File: config.mk
export PLATFORM = asap7
export DESIGN_NAME = bcd_scan_ctrl
export DESIGN_NICKNAME = d
export VERILOG_FILES = /design/src/rtl/bcd_scan_pkg.sv /design/src/rtl/bcd_scan_next.sv /design/src/rtl/bcd_scan_ctrl.sv
export SDC_FILE = /design/constraint.sdc
export NUM_CORES = 1
export LEC_CHECK = 0
export BUFFER_PORTS_ARGS = -buffer_cell BUFx2_ASAP7_75t_R
export CAP_MARGIN = 20
export CORE_MARGIN = 1
export CORE_UTILIZATION = 40
export CORNER = TC
export CTS_CLUSTER_SIZE = 30
export DETAILED_ROUTE_END_ITERATION = 6
export GPL_TIMING_DRIVEN = 0
export SYNTH_ARGS = -nofsm -noshare
export SYNTH_HDL_FRONTEND = slang
export SYNTH_SLANG_ARGS = --single-unit
export TNS_END_PERCENT = 100
File: constraint.sdc
# times in ps, capacitances in fF
create_clock -name CLK -period 630 [get_ports CLK]
set_input_delay 0 -clock CLK [delete_from_list [all_inputs] [get_ports CLK]]
set_output_delay 0 -clock CLK [all_outputs]
set_load 2 [all_outputs]
File: src/rtl/bcd_scan_pkg.sv
// Shared types and constants for the BCD scan sequencer.
// Optional position skipping is enabled with BCD_SCAN_SKIP_MASK_EN.
package bcd_scan_pkg;

  typedef enum logic {
    IDLE = 1'b0,
    SCAN = 1'b1
  } state_e;

  localparam logic [3:0] BLANK_CODE = 4'b1111;
  localparam logic [3:0] MAX_IDX    = 4'd10;
  localparam int         NUM_POS    = 11;

  // Position indices above the last decoder output are folded onto it.
  function automatic logic [3:0] clamp_last(input logic [3:0] v);
    return (v > MAX_IDX) ? MAX_IDX : v;
  endfunction

endpackage

File: src/rtl/bcd_scan_next.sv
// Position sequencing helper: first, next and end-of-pass for the scan.
// With BCD_SCAN_SKIP_MASK_EN, masked positions are skipped.
module bcd_scan_next
  import bcd_scan_pkg::*;
(
  input  logic [3:0]         i_cur,
  input  logic [3:0]         i_last,
`ifdef BCD_SCAN_SKIP_MASK_EN
  input  logic [NUM_POS-1:0] i_mask,
`endif
  output logic [3:0]         o_first,
  output logic               o_none,
  output logic [3:0]         o_next,
  output logic               o_end
);

`ifdef BCD_SCAN_SKIP_MASK_EN
  // Walking downward lets the lowest qualifying index win.
  always_comb begin
    // NOTE: every output gets a default first so no path leaves it unassigned (no latch).
    o_first = '0;
    o_none  = 1'b1;
    o_next  = '0;
    o_end   = 1'b1;
    for (int i = NUM_POS - 1; i >= 0; i--) begin
      if (!i_mask[i] && (i <= int'(i_last))) begin
        o_first = 4'(i);
        o_none  = 1'b0;
        if (i > int'(i_cur)) begin
          o_next = 4'(i);
          o_end  = 1'b0;
        end
      end
    end
  end
`else
  assign o_first = '0;
  assign o_none  = 1'b0;
  assign o_next  = i_cur + 4'd1;
  assign o_end   = (i_cur == i_last);
`endif

endmodule

File: src/rtl/bcd_scan_ctrl.sv
// Scan sequencer driving the BCD input of an 11-output one-hot decoder.
// Optional skip mask input is enabled with BCD_SCAN_SKIP_MASK_EN.
module bcd_scan_ctrl
  import bcd_scan_pkg::*;
#(
  parameter int DWELL_W = 8
) (
  input  logic               CLK,
  input  logic               RSTN,
  input  logic               START,
  input  logic               STOP,
  input  logic               CONT,
  input  logic [3:0]         LAST,
  input  logic [DWELL_W-1:0] DWELL,
`ifdef BCD_SCAN_SKIP_MASK_EN
  input  logic [NUM_POS-1:0] MASK,
`endif
  output logic [3:0]         B,
  output logic               BUSY,
  output logic               STEP,
  output logic               DONE
);

  state_e             r_state, w_state_nxt;
  logic [3:0]         r_b, w_b_nxt;
  logic               r_busy, w_busy_nxt;
  logic               r_step, w_step_nxt;
  logic               r_done, w_done_nxt;
  logic [DWELL_W-1:0] r_cnt, w_cnt_nxt;
  logic               r_cont, w_cont_nxt;
  logic [3:0]         r_last, w_last_nxt;
  logic [DWELL_W-1:0] r_dwell, w_dwell_nxt;
  logic [3:0]         w_sel_last;
  logic [3:0]         w_first, w_next;
  logic               w_none, w_end;

  // In IDLE the helper sees the live request so the first position is known at START.
  assign w_sel_last = (r_state == IDLE) ? clamp_last(LAST) : r_last;

`ifdef BCD_SCAN_SKIP_MASK_EN
  logic [NUM_POS-1:0] r_mask, w_mask_nxt;
  logic [NUM_POS-1:0] w_sel_mask;
  assign w_sel_mask = (r_state == IDLE) ? MASK : r_mask;
`endif

  bcd_scan_next u_next (
    .i_cur   (r_b),
    .i_last  (w_sel_last),
`ifdef BCD_SCAN_SKIP_MASK_EN
    .i_mask  (w_sel_mask),
`endif
    .o_first (w_first),
    .o_none  (w_none),
    .o_next  (w_next),
    .o_end   (w_end)
  );

  always_comb begin
    w_state_nxt = r_state;
    w_b_nxt     = r_b;
    w_busy_nxt  = r_busy;
    w_step_nxt  = 1'b0;
    w_done_nxt  = 1'b0;
    w_cnt_nxt   = r_cnt;
    w_cont_nxt  = r_cont;
    w_last_nxt  = r_last;
    w_dwell_nxt = r_dwell;
`ifdef BCD_SCAN_SKIP_MASK_EN
    w_mask_nxt  = r_mask;
`endif
    unique case (r_state)
      IDLE: begin
        if (START && !STOP) begin
          w_cont_nxt  = CONT;
          w_last_nxt  = w_sel_last;
          w_dwell_nxt = DWELL;
`ifdef BCD_SCAN_SKIP_MASK_EN
          w_mask_nxt  = MASK;
`endif
          if (w_none) begin
            w_done_nxt = 1'b1;
          end else begin
            w_state_nxt = SCAN;
            w_b_nxt     = w_first;
            w_busy_nxt  = 1'b1;
            w_step_nxt  = 1'b1;
            w_cnt_nxt   = DWELL;
          end
        end
      end
      SCAN: begin
        if (STOP) begin
          w_state_nxt = IDLE;
          w_b_nxt     = BLANK_CODE;
          w_busy_nxt  = 1'b0;
        end else if (r_cnt != '0) begin
          w_cnt_nxt = r_cnt - 1'b1;
        end else if (!w_end) begin
          w_b_nxt    = w_next;
          w_cnt_nxt  = r_dwell;
          w_step_nxt = 1'b1;
        end else if (r_cont) begin
          w_b_nxt    = w_first;
          w_cnt_nxt  = r_dwell;
          w_step_nxt = 1'b1;
        end else begin
          w_state_nxt = IDLE;
          w_b_nxt     = BLANK_CODE;
          w_busy_nxt  = 1'b0;
          w_done_nxt  = 1'b1;
        end
      end
      default: w_state_nxt = IDLE;
    endcase
  end

  always_ff @(posedge CLK or negedge RSTN) begin
    if (!RSTN) begin
      r_state <= IDLE;
      r_b     <= BLANK_CODE;
      r_busy  <= 1'b0;
      r_step  <= 1'b0;
      r_done  <= 1'b0;
      r_cnt   <= '0;
      r_cont  <= 1'b0;
      r_last  <= '0;
      r_dwell <= '0;
`ifdef BCD_SCAN_SKIP_MASK_EN
      r_mask  <= '0;
`endif
    end else begin
      // NOTE: non-blocking so every register samples pre-edge values together.
      r_state <= w_state_nxt;
      r_b     <= w_b_nxt;
      r_busy  <= w_busy_nxt;
      r_step  <= w_step_nxt;
      r_done  <= w_done_nxt;
      r_cnt   <= w_cnt_nxt;
      r_cont  <= w_cont_nxt;
      r_last  <= w_last_nxt;
      r_dwell <= w_dwell_nxt;
`ifdef BCD_SCAN_SKIP_MASK_EN
      r_mask  <= w_mask_nxt;
`endif
    end
  end

  assign B    = r_b;
  assign BUSY = r_busy;
  assign STEP = r_step;
  assign DONE = r_done;

endmodule

# Yosys cells after proc, flatten, opt, wreduce, memory -nomap -nowiden
# Cells that the tools add are included.
[totals]
regBits = 29
inputBits = 17
out_inout_bits = 7
word_cells = 61
[classes]
addsub = 2
magnitude_cmp = 1
eq_ne = 7
n_mux = 34
bitwise = 1
n_reduce_logical = 7
[ops]
columns = ["cell", "count"]
rows = [
  ["2-to-1 mux 8 bit", 5],
  ["2-to-1 mux 4 bit", 7],
  ["2-to-1 mux 1 bit", 16],
  ["one-hot mux 8 bit (2 select lines)", 1],
  ["one-hot mux 1 bit (2 select lines)", 4],
  ["one-hot mux 4 bit (2 select lines)", 1],
  ["nonzero test 8 bit", 1],
  ["subtractor 8 x 1 -> 8 bit (second input constant)", 1],
  ["!= test 3 bit (second input constant)", 2],
  ["adder 4 x 1 -> 4 bit (second input constant)", 1],
  ["== test 4 bit", 1],
  ["greater-than comparator 4 bit (second input constant)", 1],
  ["!= test 4 x 3 -> 1 bit (second input constant)", 1],
  ["AND reduction 2 bit", 2],
  ["AND reduction 4 bit", 1],
  ["!= test 3 x 2 -> 1 bit (second input constant)", 1],
  ["AND reduction 3 bit", 1],
  ["!= test 2 x 1 -> 1 bit (second input constant)", 1],
  ["!= test 2 bit (second input constant)", 1],
  ["logical AND 1 bit", 1],
  ["zero test 1 bit", 1],
  ["NOT 1 bit", 1],
]

# Longest topological paths before layout
# Gate-level depths: netlist (run 1).
[depth]
ltp_word = 8
depth_mapped = 9
ltp_nobuf = 6

# Modules after synthesis
# A second synthesis (run 1) with hierarchy kept.
[hier_totals]
cells_unflattened = 196
area_unflattened_um2 = 27.877
[modules_own_cells]
columns = ["module", "instances", "cells_per_inst", "area_each_um2", "seq_area_each_um2"]
rows = [
  ["bcd_scan_ctrl", 1, 179, 25.952, 10.993],
  ["bcd_scan_next", 1, 17, 1.925, 0.000],
]

# Worst setup path after synthesis (run 1)
# OpenSTA, ideal clock, no wires.
[synth_timing]
kind = "register -> register"
startpoint = "reg r_cnt[0]"
endpoint = "reg r_b[3], in the netlist B[3]"
setup_time_ps = 21.8
arrival_ps = 279.9
required_ps = 608.2
slack_ps = 328.3
stages_incl_launch_ff = 7
n_path_buf = 1
period_less_slack_ps = 301.7
path_cell_list = "DFFASRHQNx1 > AND4x2 > AND5x2 > AND5x2 > BUFx6f > OA21x2 > AO221x1"
[synth_via]
elab_chain_len = 3
[synth_lines]
columns = ["element", "line_no", "source"]
rows = [
  ["from (decl)", "bcd_scan_ctrl.sv:29", "logic [DWELL_W-1:0] r_cnt, w_cnt_nxt;"],
  ["from (signal assigned)", "bcd_scan_ctrl.sv:138", "r_cnt <= w_cnt_nxt;"],
  ["nonzero test 8 bit", "bcd_scan_ctrl.sv:96", "end else if (r_cnt != '0) begin"],
  ["!= test 3 bit (no source line)", "--", ""],
  ["AND reduction 2 bit (no source line)", "--", ""],
  ["to (signal assigned)", "bcd_scan_ctrl.sv:134", "r_b <= w_b_nxt;"],
  ["to (decl)", "bcd_scan_ctrl.sv:25", "logic [3:0] r_b, w_b_nxt;"],
]
# No other way between the ends.
# A chain may end at the register's enable or synchronous reset.

# Worst setup path after layout (run 1)
[layout_timing]
startpoint = "reg r_cnt[0]"
endpoint = "reg r_b[1], in the netlist B[1]"
# The elaborated chain is that of the path after synthesis.

==> results of run 1 <==
[cells by family after synthesis]
group	synth area share
AOI/OAI and AO/OA	0.253
and+or+nand+nor	0.226
buffers and inverters	0.0772
DFF	0.401
xor gates and xnor gates	0.0410
other	0.00160
[sequential cells by signal, indices dropped and copies added, names as in the netlist]
signal / cells
r_cnt: 8
r_dwell: 8
B: 4
r_last: 4
BUSY: 1
DONE: 1
STEP: 1
r_cont: 1
r_state: 1
[layout by cell type (no fill, tap or decap), types with 3 or more instances in the layout]
master	count
BUFx2	71
DFFASRHQNx1	29
AOI21x1	9
NAND2x1	10
XNOR2x2	3
AO32x1	3
OAI21x1	6
OR2x2	3
XOR2x2	4
OR3x1	9
TIEHIx1	29
INVx1	19
BUFx6f	3
OA21x2	12
AO21x1	20
AND5x2	3
AND2x2	9
AND3x1	5
OA211x2	8
NOR2x1	10
[worst reg2reg max path: stages (launching register included)]
cell,delay [ps]
DFFASRHQNx1,82
AND4x2,57
AND5x2,59
INVx3,16
AO32x1,35
OR4x1,38
OA211x2,37
[where the power goes]
part | internal, W | switching [W]
logic | 0.0000469 | 0.0000387
registers | 0.0000645 | 0.0000156
clock network | 0.0000228 | 0.0000196
[per-layer routing]
layer	GRT usage	up-vias
M7	0	-
M6	0	0
M5	0.0230	0
M4	0.0183	22
M3	0.136	97
M2	0.155	1190
M1	-	824
[layout make-up]
cell class | count | share of cell area
well taps | 60 | 0.0494
flip-flops and latches | 29 | 0.310
clock buffers | 8 | 0.0239
inverters | 20 | 0.0255
plain buffers | 11 | 0.0341
tie cells | 29 | 0.0358
multi-input cells | 130 | 0.402
repair buffers | 58 | 0.119
[metrics by stage]
step / setup WS, ps / area [sq um]
after floorplan: 328 / 28.6
after global placement: 309 / 32.0
after detailed placement: 309 / 32.0
after CTS: 305 / 35.2
after global routing: 298 / 35.4
final: 304 / 35.4
[how the worst min path moves through the flow]
stage                      end     start  cells after the start
floorplan                 B[0]      RSTN                      0
global placement        r_cont      CONT                      2
detailed placement      r_cont      CONT                      2
CTS                 r_dwell[2]  DWELL[2]                      4
global route        r_dwell[3]  DWELL[3]                      4
finish              r_dwell[3]  DWELL[3]                      4
==> summary.md, run 1 <==
| Metric | Value |
|---|---|
| Run status | `completed` |
| Critical path buffer and inverter count | `1` |
| Port Buf Inserts | `22` |
| CP Depth | `6` |
| Synth area leaders | `DFFASRHQNx1, AO21x1, OA21x2, AOI21x1, OA211x2` |
| CTS Buffer Depth | `2` |
| Routed via count | `2133` |
| P per Cell Area | `5880 mW/mm^2` |
| FMAX | `3070 MHz` |
| Yosys top cell area share | `0.401` |
| Worst-path cell chain | `AND4x2, AND5x2, INVx3, AO32x1, OR4x1, OA211x2` |
| Fillers | `382` |
| Routed Antenna Nets | `0` |
| Initial DRC count | `18` |
| CTS tree | `built` |
| Hold WC Path Type | `in -> reg` |
| Final critical-path share of the clock period | `0.517` |
| CP top delay family | `simple AND/OR/NAND/NOR gates` |
| Worst EP required | `678 ps` |
| Least-Margin Pin Slew | `115 ps` |
| Top sig layer | `M5` |
| Post-Layout Cell Count | `345` |
| R2r setup slk | `304 ps` |
| Post-Synthesis Cell Area | `27.4 sq um` |
| Synth async-reset ratio | `1.00` |
| Tot Pwr | `0.000208 W` |
| Clk slew on worst S/H paths | `29 ps` |
| Setup Skew | `4.70 ps` |
| Placed cells | `301` |
| Setup CP Type | `reg -> reg` |
| CP endpoint kind | `flop` |
| Vias in the first global route | `1959` |
| Final setup vio count | `0` |
| R2r endpoint | `B[1]` |
| WL/cell | `1.68 um` |
| Crit start category | `flop` |
| Tmin final | `326 ps` |
| Leak | `24.0 nW` |
| Final nets | `301` |
| Count leader, synth | `DFFASRHQNx1` |
| CP Capture Point | `B[1]` |
| CP max FO | `6` |
| Row count | `30` |
| GRT Residual Overflow | `0` |
| Total GRT Usage | `0.0683` |
| CP max stage delay | `82 ps` |
| Worst reg2reg startpoint | `r_cnt[0]` |
| H-tree Lvls | `2` |
| Clock Latency Late Sink | `51 ps` |
| Final Util | `0.533` |
| Post-cts hold buffer count | `33` |
| Starting Density | `0.412` |
| Number of buffers created by CTS | `5` |
| RSZ-0062 raised after global routing | `no` |
| Post-CTS setup buffer count | `0` |
| M4 wire length | `33 um` |
| Max-cap violation count | `0` |
| Yosys warning count | `1` |
| Largest area contributor in the netlist | `DFFASRHQNx1` |
| GP Congestion | `0.513` |
| Crit path arrival time | `373 ps` |
| CP startpoint | `r_cnt[0]` |
| Cells after Synth | `191` |
| Worst hold slack | `2.40 ps` |
| I/O pin total | `24` |
| Post-synth top flop | `DFFASRHQNx1` |
| Area Growth Syn to Fin | `29.4%` |
| Synth unique cells | `34` |
| Post-synth top cells | `DFFASRHQNx1, AO21x1, INVx1` |
| Synthesis-stage register bit count | `29` |
| Synthesized area per cell | `0.143 sq um` |
| FF-to-FF path depth | `6` |
| Seq/Total Area, Yosys | `0.401` |
| Final HPWL DP | `386 um` |
| Setup TNS | `0 ps` |
| Core ar. | `66.5 sq um` |
| Die area | `106 sq um` |
| Pre-antenna DRT Iters | `4` |
| Num Clock Sinks | `29` |
| PostCTS Resize Cnt | `0` |
| Residual DRC | `0` |
| Antenna cells | `0` |
| FF/Latch Area | `11.0 sq um` |
| DRT M2 WL | `241 um` |
| Multi-input gate area | `14.2 sq um` |
| Max Slew Vio Count | `0` |
| Die Y | `10.3 um` |
| First-pass GRT wire length | `925 um` |
| Slew Limit Headroom | `0.640` |
| Slowest cell on crit path | `DFFASRHQNx1` |
| Via/cell ratio | `6.18` |
| DRT Wirelength | `578 um` |
| Hold Vio Cnt, Final | `0` |
| Share of cells above drive strength 1 | `0.432` |
| Die Wd | `10.3 um` |
| Peak VDD IR | `1.25 mV` |
| Pin count of the biggest net entering global routing | `26` |
| M3 wire length | `282 um` |
| Root buffer cell | `BUFx2` |
No activity file was read; power rests on OpenSTA's default activity.
==> run 2: changes to the inputs <==
clock period = 325 ps   (was 630 ps; I/O delays follow)
==> run 2 against run 1 <==
  * Die area unchanged
  * Fmax increased by 2.2%
  * Sequential power increased by 92%
  * Clock-buffer cell count unchanged
  * Worst hold slack got worse by 0.79 ps
==> summary.md, run 2 (synthesis gave the netlist of run 1 again) <==
| Metric | Value |
|---|---|
| Core ar. | `66.5 sq um (unchanged)` |
| Worst EP required | `373 ps (was 678 ps)` |
| Hold Vio Cnt, Final | `0 (unchanged)` |
| Max Slew Vio Count | `0 (unchanged)` |
| Tmin final | `318 ps (was 326 ps)` |
| CP endpoint kind | `flop (unchanged)` |
| GRT Residual Overflow | `0 (unchanged)` |
| Setup Skew | `4.75 ps (was 4.70 ps)` |
| Placed cells | `301 (unchanged)` |
| P per Cell Area | `11400 mW/mm^2 (was 5880 mW/mm^2)` |
| DRT M2 WL | `242 um (was 241 um)` |
| Via/cell ratio | `6.13 (was 6.18)` |
| DRT Wirelength | `580 um (was 578 um)` |
| Final HPWL DP | `386 um (unchanged)` |
| Setup TNS | `0 ps (unchanged)` |
| Row count | `30 (unchanged)` |
| Final setup vio count | `0 (unchanged)` |
| Run status | `completed (unchanged)` |
| Worst reg2reg startpoint | `r_cnt[1] (was r_cnt[0])` |
| Hold WC Path Type | `in -> reg (unchanged)` |
| CP top delay family | `simple AND/OR/NAND/NOR gates (unchanged)` |
| Worst hold slack | `1.61 ps (was 2.40 ps)` |
| Post-Layout Cell Count | `346 (was 345)` |
| Residual DRC | `0 (unchanged)` |
| Pre-antenna DRT Iters | `4 (unchanged)` |
| First-pass GRT wire length | `929 um (was 925 um)` |
| Slowest cell on crit path | `DFFASRHQNx1 (unchanged)` |
| Crit start category | `flop (unchanged)` |
| Most common cell after layout, fill and taps aside | `BUFx2 (unchanged)` |
| Area Growth Syn to Fin | `29.7% (was 29.4%)` |
| Root buffer cell | `BUFx2 (unchanged)` |
| Crit path arrival time | `366 ps (was 373 ps)` |
| Tot Pwr | `0.000406 W (was 0.000208 W)` |
| R2r setup slk | `7 ps (was 304 ps)` |
| CTS tree | `built (unchanged)` |
| Routed via count | `2120 (was 2133)` |
| CP max FO | `6 (unchanged)` |
| Clock Latency Late Sink | `51 ps (about the same)` |
| Die area | `106 sq um (unchanged)` |
| RSZ-0062 raised after global routing | `no (unchanged)` |
| WL/cell | `1.68 um (about the same)` |
| Worst-path cell chain | `AND4x2, AND5x2, INVx3, AO32x1, OR4x1, OA211x2 (unchanged)` |
| Least-Margin Pin Slew | `115 ps (about the same)` |
| Total GRT Usage | `0.0685 (was 0.0683)` |
| Final critical-path share of the clock period | `0.980 (was 0.517)` |
| CP Capture Point | `B[1] (unchanged)` |
| CP max stage delay | `78 ps (was 82 ps)` |
| Setup CP Type | `reg -> reg (unchanged)` |
| Slew Limit Headroom | `0.639 (was 0.640)` |
| Final Util | `0.535 (was 0.533)` |
| Initial DRC count | `10 (was 18)` |
| Routed Antenna Nets | `0 (unchanged)` |
| Share of cells above drive strength 1 | `0.437 (was 0.432)` |
| Peak VDD IR | `2.44 mV (was 1.25 mV)` |
| Port Buf Inserts | `22 (unchanged)` |
| R2r endpoint | `B[1] (unchanged)` |
| Leak | `24.1 nW (was 24.0 nW)` |
| FMAX | `3140 MHz (was 3070 MHz)` |
| Antenna cells | `0 (unchanged)` |
| Number of buffers created by CTS | `5 (unchanged)` |
| FF-to-FF path depth | `6 (unchanged)` |
| GP Congestion | `0.513 (unchanged)` |
| CP startpoint | `r_cnt[1] (was r_cnt[0])` |
| Clk slew on worst S/H paths | `29 ps (about the same)` |
| Most frequent cells in the layout | `BUFx2, DFFASRHQNx1, TIEHIx1, AO21x1, INVx1 (unchanged)` |
| Max-cap violation count | `0 (unchanged)` |
| CP Depth | `6 (unchanged)` |
| Num Clock Sinks | `29 (unchanged)` |
| Vias in the first global route | `1967 (was 1959)` |
| Critical path buffer and inverter count | `1 (unchanged)` |
| Pin count of the biggest net entering global routing | `26 (unchanged)` |
| CTS Buffer Depth | `2 (unchanged)` |
| Die Y | `10.3 um (unchanged)` |
| I/O pin total | `24 (unchanged)` |
| M4 wire length | `34 um (was 33 um)` |
| Largest registers | `r_cnt: 8 flops, r_dwell: 8 flops (unchanged)` |
| Die Wd | `10.3 um (unchanged)` |
| M3 wire length | `282 um (unchanged)` |
| Final nets | `302 (was 301)` |
| H-tree Lvls | `2 (unchanged)` |
| Starting Density | `0.412 (unchanged)` |
[run 2: cell types whose count changed in the layout (fill, tap and decap cells not counted)]
cell,before,now
BUFx3,0,1
INVx1,19,18
INVx2,0,1
[run 2: final cells by class]
| class | count | area, sq um |
|---|---|---|
| fillers | 384 | 30.9 |
| multi-input cells | 130 | 14.2 |
| flip-flops and latches | 29 | 11.0 |
| repair buffers | 59 | 4.32 |
| well taps | 60 | 1.75 |
| tie cells | 29 | 1.27 |
| plain buffers | 11 | 1.21 |
| inverters | 20 | 0.919 |
| clock buffers | 8 | 0.846 |
[run 2: metal layers]
metal / share of wire / global-route usage / up-vias
M7: 0 / 0 / -
M6: 0 / 0 / 0
M5: 0.036 / 0.0230 / 0
M4: 0.059 / 0.0183 / 19
M3: 0.49 / 0.136 / 95
M2: 0.42 / 0.156 / 1180
M1: - / - / 826
[run 2: worst min-delay path, stage by stage]
cell    delay, ps
BUFx2          15
BUFx2          17
BUFx2          18
AO21x1         20
[run 2: what timing repair did]
action	in CTS	in global routing
resized for setup	0	1
setup endpoints to repair	1	1
hold endpoints to repair	51	3
hold buffers	33	3
setup buffers	1	0
[run 2: worst min path at each step]
stage / start / to / slack [ps] / cells past startpoint
global placement: CONT / r_cont / 25 / 2
global route: DWELL[3] / r_dwell[3] / 0.5 / 4
CTS: DWELL[2] / r_dwell[2] / 0.08 / 4
floorplan: RSTN / B[0] / -27 / 0
finish: DWELL[3] / r_dwell[3] / 2 / 4
detailed placement: CONT / r_cont / 25 / 2
[run 2: stage by stage]
step	cell area [sq um]	setup WS (ps)
finish	35.5	6.56
global route	35.5	0.933
CTS	35.3	6.95
detailed placement	32.0	4.16
global placement	32.0	3.80
floorplan	28.6	23.3
[run 2: where the power goes]
group | switching (W) | total [W] | internal (W) | leakage, nW
Sequential | 0.0000290 | 0.000154 | 0.000125 | 5.09
Clock | 0.0000384 | 0.0000827 | 0.0000443 | 1.02
Combinational | 0.0000769 | 0.000169 | 0.0000923 | 18.0
==> run 3: changes to the inputs <==
CORE_UTILIZATION = 59   (was 40)
CTS_BUF_LIST = BUFx4_ASAP7_75t_R BUFx8_ASAP7_75t_R BUFx16f_ASAP7_75t_R   (was not set)
PLACE_DENSITY = 0.82   (was not set)
==> run 3 against run 2 <==
  * Combinational power about the same
  * Final area fell by 2.0%
  * Via count is 2.1% lower
  * Power rose by 0.68%
  * Register-to-register slack better by 2 ps
  * Utilization increased by 26 points
  * Die area is 26% lower
  * Worst setup slack gained 1.7 ps
  * Highest routed layer unchanged
  * Clock skew is 1.6 ps lower
==> summary.md, run 3 (synthesis gave the netlist of run 1 again) <==
| Metric | Value |
|---|---|
| Die Wd | `8.81 um (was 10.3 um)` |
| Crit start category | `flop (unchanged)` |
| Final setup vio count | `0 (unchanged)` |
| RSZ-0062 raised after global routing | `no (unchanged)` |
| Leak | `23.8 nW (was 24.1 nW)` |
| Clock Latency Late Sink | `54 ps (was 51 ps)` |
| GP Congestion | `0.490 (was 0.513)` |
| Run status | `completed (unchanged)` |
| Row count | `24 (was 30)` |
| Slew Limit Headroom | `0.656 (was 0.639)` |
| Via/cell ratio | `6.33 (was 6.13)` |
| CTS Buffer Depth | `2 (unchanged)` |
| Peak VDD IR | `3.12 mV (was 2.44 mV)` |
| Max-cap violation count | `0 (unchanged)` |
| Clk slew on worst S/H paths | `20 ps (was 29 ps)` |
| FMAX | `3160 MHz (was 3140 MHz)` |
| Hold Vio Cnt, Final | `0 (unchanged)` |
| Least-Margin Pin Slew | `110 ps (was 115 ps)` |
| P per Cell Area | `11700 mW/mm^2 (was 11400 mW/mm^2)` |
| Design area | `34.8 sq um (was 35.5 sq um)` |
| Fillers | `230 (was 384)` |
| Top sig layer | `M5 (unchanged)` |
| Area after DPL | `31.6 sq um (was 32.0 sq um)` |
| GRT Residual Overflow | `0 (unchanged)` |
| Die Y | `8.81 um (was 10.3 um)` |
| Routed via count | `2076 (was 2120)` |
| Number of buffers created by CTS | `5 (unchanged)` |
| I/O pin total | `24 (unchanged)` |
| WL/cell | `1.63 um (was 1.68 um)` |
| Final HPWL DP | `364 um (was 386 um)` |
| Hold WC Path Type | `in -> reg (unchanged)` |
| DRT M2 WL | `189 um (was 242 um)` |
| Setup TNS | `0 ps (unchanged)` |
| Most frequent cells in the layout | `BUFx2, DFFASRHQNx1, TIEHIx1, AO21x1, INVx1 (unchanged)` |
| CP endpoint kind | `flop (unchanged)` |
| Final Util | `0.796 (was 0.535)` |
| Vias in the first global route | `2032 (was 1967)` |
| Setup CP Type | `reg -> reg (unchanged)` |
| CP max FO | `6 (unchanged)` |
| H-tree Lvls | `2 (unchanged)` |
| M4 wire length | `55 um (was 34 um)` |
| Starting Density | `0.626 (was 0.412)` |
| Core ar. | `43.7 sq um (was 66.5 sq um)` |
| DRT Wirelength | `534 um (was 580 um)` |
| FF/Latch Area | `11.0 sq um (unchanged)` |
| Num Clock Sinks | `29 (unchanged)` |
| Port Buf Inserts | `22 (unchanged)` |
| Residual DRC | `0 (unchanged)` |
| CTS tree | `built (unchanged)` |
| Root buffer cell | `BUFx4 (was BUFx2)` |
| Tot Pwr | `0.000409 W (was 0.000406 W)` |
| Pre-antenna DRT Iters | `4 (unchanged)` |
| Routed Antenna Nets | `0 (unchanged)` |
| Final nets | `296 (was 302)` |
| Final critical-path share of the clock period | `0.975 (was 0.980)` |
| Tmin final | `317 ps (was 318 ps)` |
| Largest registers | `r_cnt: 8 flops, r_dwell: 8 flops (unchanged)` |
| M3 wire length | `273 um (was 282 um)` |
| Pre-CTS setup slack | `7.57 ps (was 4.16 ps)` |
| Share of cells above drive strength 1 | `0.425 (was 0.437)` |
| Multi-input gate area | `14.2 sq um (unchanged)` |
| Max Slew Vio Count | `0 (unchanged)` |
| Setup Skew | `3.16 ps (was 4.75 ps)` |
| Area Growth Syn to Fin | `27.1% (was 29.7%)` |
| Worst EP required | `375 ps (was 373 ps)` |
| First-pass GRT wire length | `896 um (was 929 um)` |
| Most common cell after layout, fill and taps aside | `BUFx2 (unchanged)` |
| Antenna cells | `0 (unchanged)` |
| Die area | `77.7 sq um (was 106 sq um)` |
| Pin count of the biggest net entering global routing | `26 (unchanged)` |
| Initial DRC count | `17 (was 10)` |
| Crit path arrival time | `367 ps (was 366 ps)` |
| Final worst setup slack | `8.23 ps (was 6.56 ps)` |
| Total GRT Usage | `0.0905 (was 0.0685)` |
## run 3: changes by cell type in the layout (fill, tap and decap cells not counted)
cell	previous run	this run
BUFx8	0	2
BUFx10	2	0
BUFx2	71	59
BUFx4	0	5
INVx2	1	2
## run 3: critical path, stage by stage, from the launching register on
cell	delay, ps
DFFASRHQNx1	77
AND4x2	55
AND5x2	56
INVx3	14
AO32x1	34
OR4x1	38
OA211x2	38
## run 3: cell type report
type / count / area share
multi-input combinational: 130 / 0.409
sequential: 29 / 0.316
timing repair buffer: 53 / 0.111
tap: 48 / 0.0402
tie: 29 / 0.0364
buffer: 11 / 0.0347
inverter: 20 / 0.0264
clock buffer: 7 / 0.0247
clock inverter: 1 / 0.00167
## run 3: power breakdown
group / internal (W) / leakage, nW / switching, W
Sequential: 0.000126 / 5.09 / 0.0000300
Clock: 0.0000489 / 1.13 / 0.0000371
Combinational: 0.0000913 / 17.6 / 0.0000758
Total: 0.000266 / 23.8 / 0.000143
## run 3: final timing paths
path	from	slack [ps]	endpoint	cells after the start
min in group asynchronous	RSTN	5	B[3]	5
max in group asynchronous	RSTN	271	r_cnt[1]	5
setup / recovery	r_cnt[0]	8	B[1]	6
hold / removal	DWELL[3]	0.2	r_cnt[3]	5
hold reg to reg	r_last[0]	57	r_last[0]	1
setup reg to reg	r_cnt[0]	8	B[1]	6
## run 3: layer usage
metal	up-vias	GRT usage
M5	0	0.0306
M7	-	0
M1	814	-
M2	1105	0.191
M3	134	0.196
M6	0	0
M4	23	0.0202
## run 3: timing repair
item | CTS | global route
setup buffers | 0 | 1
resized for setup | 0 | 1
hold endpoints to repair | 50 | 1
setup endpoints to repair | 0 | 4
hold buffers | 29 | 1
## run 3: stage by stage
| stage | std cells | hold WS (ps) |
|---|---|---|
| after global placement | 289 | 24.7 |
| final | 328 | 0.197 |
| after global routing | 328 | 0.552 |
| after floorplan | 219 | -26.7 |
| after detailed placement | 289 | 24.9 |
| after CTS | 326 | 0.0462 |
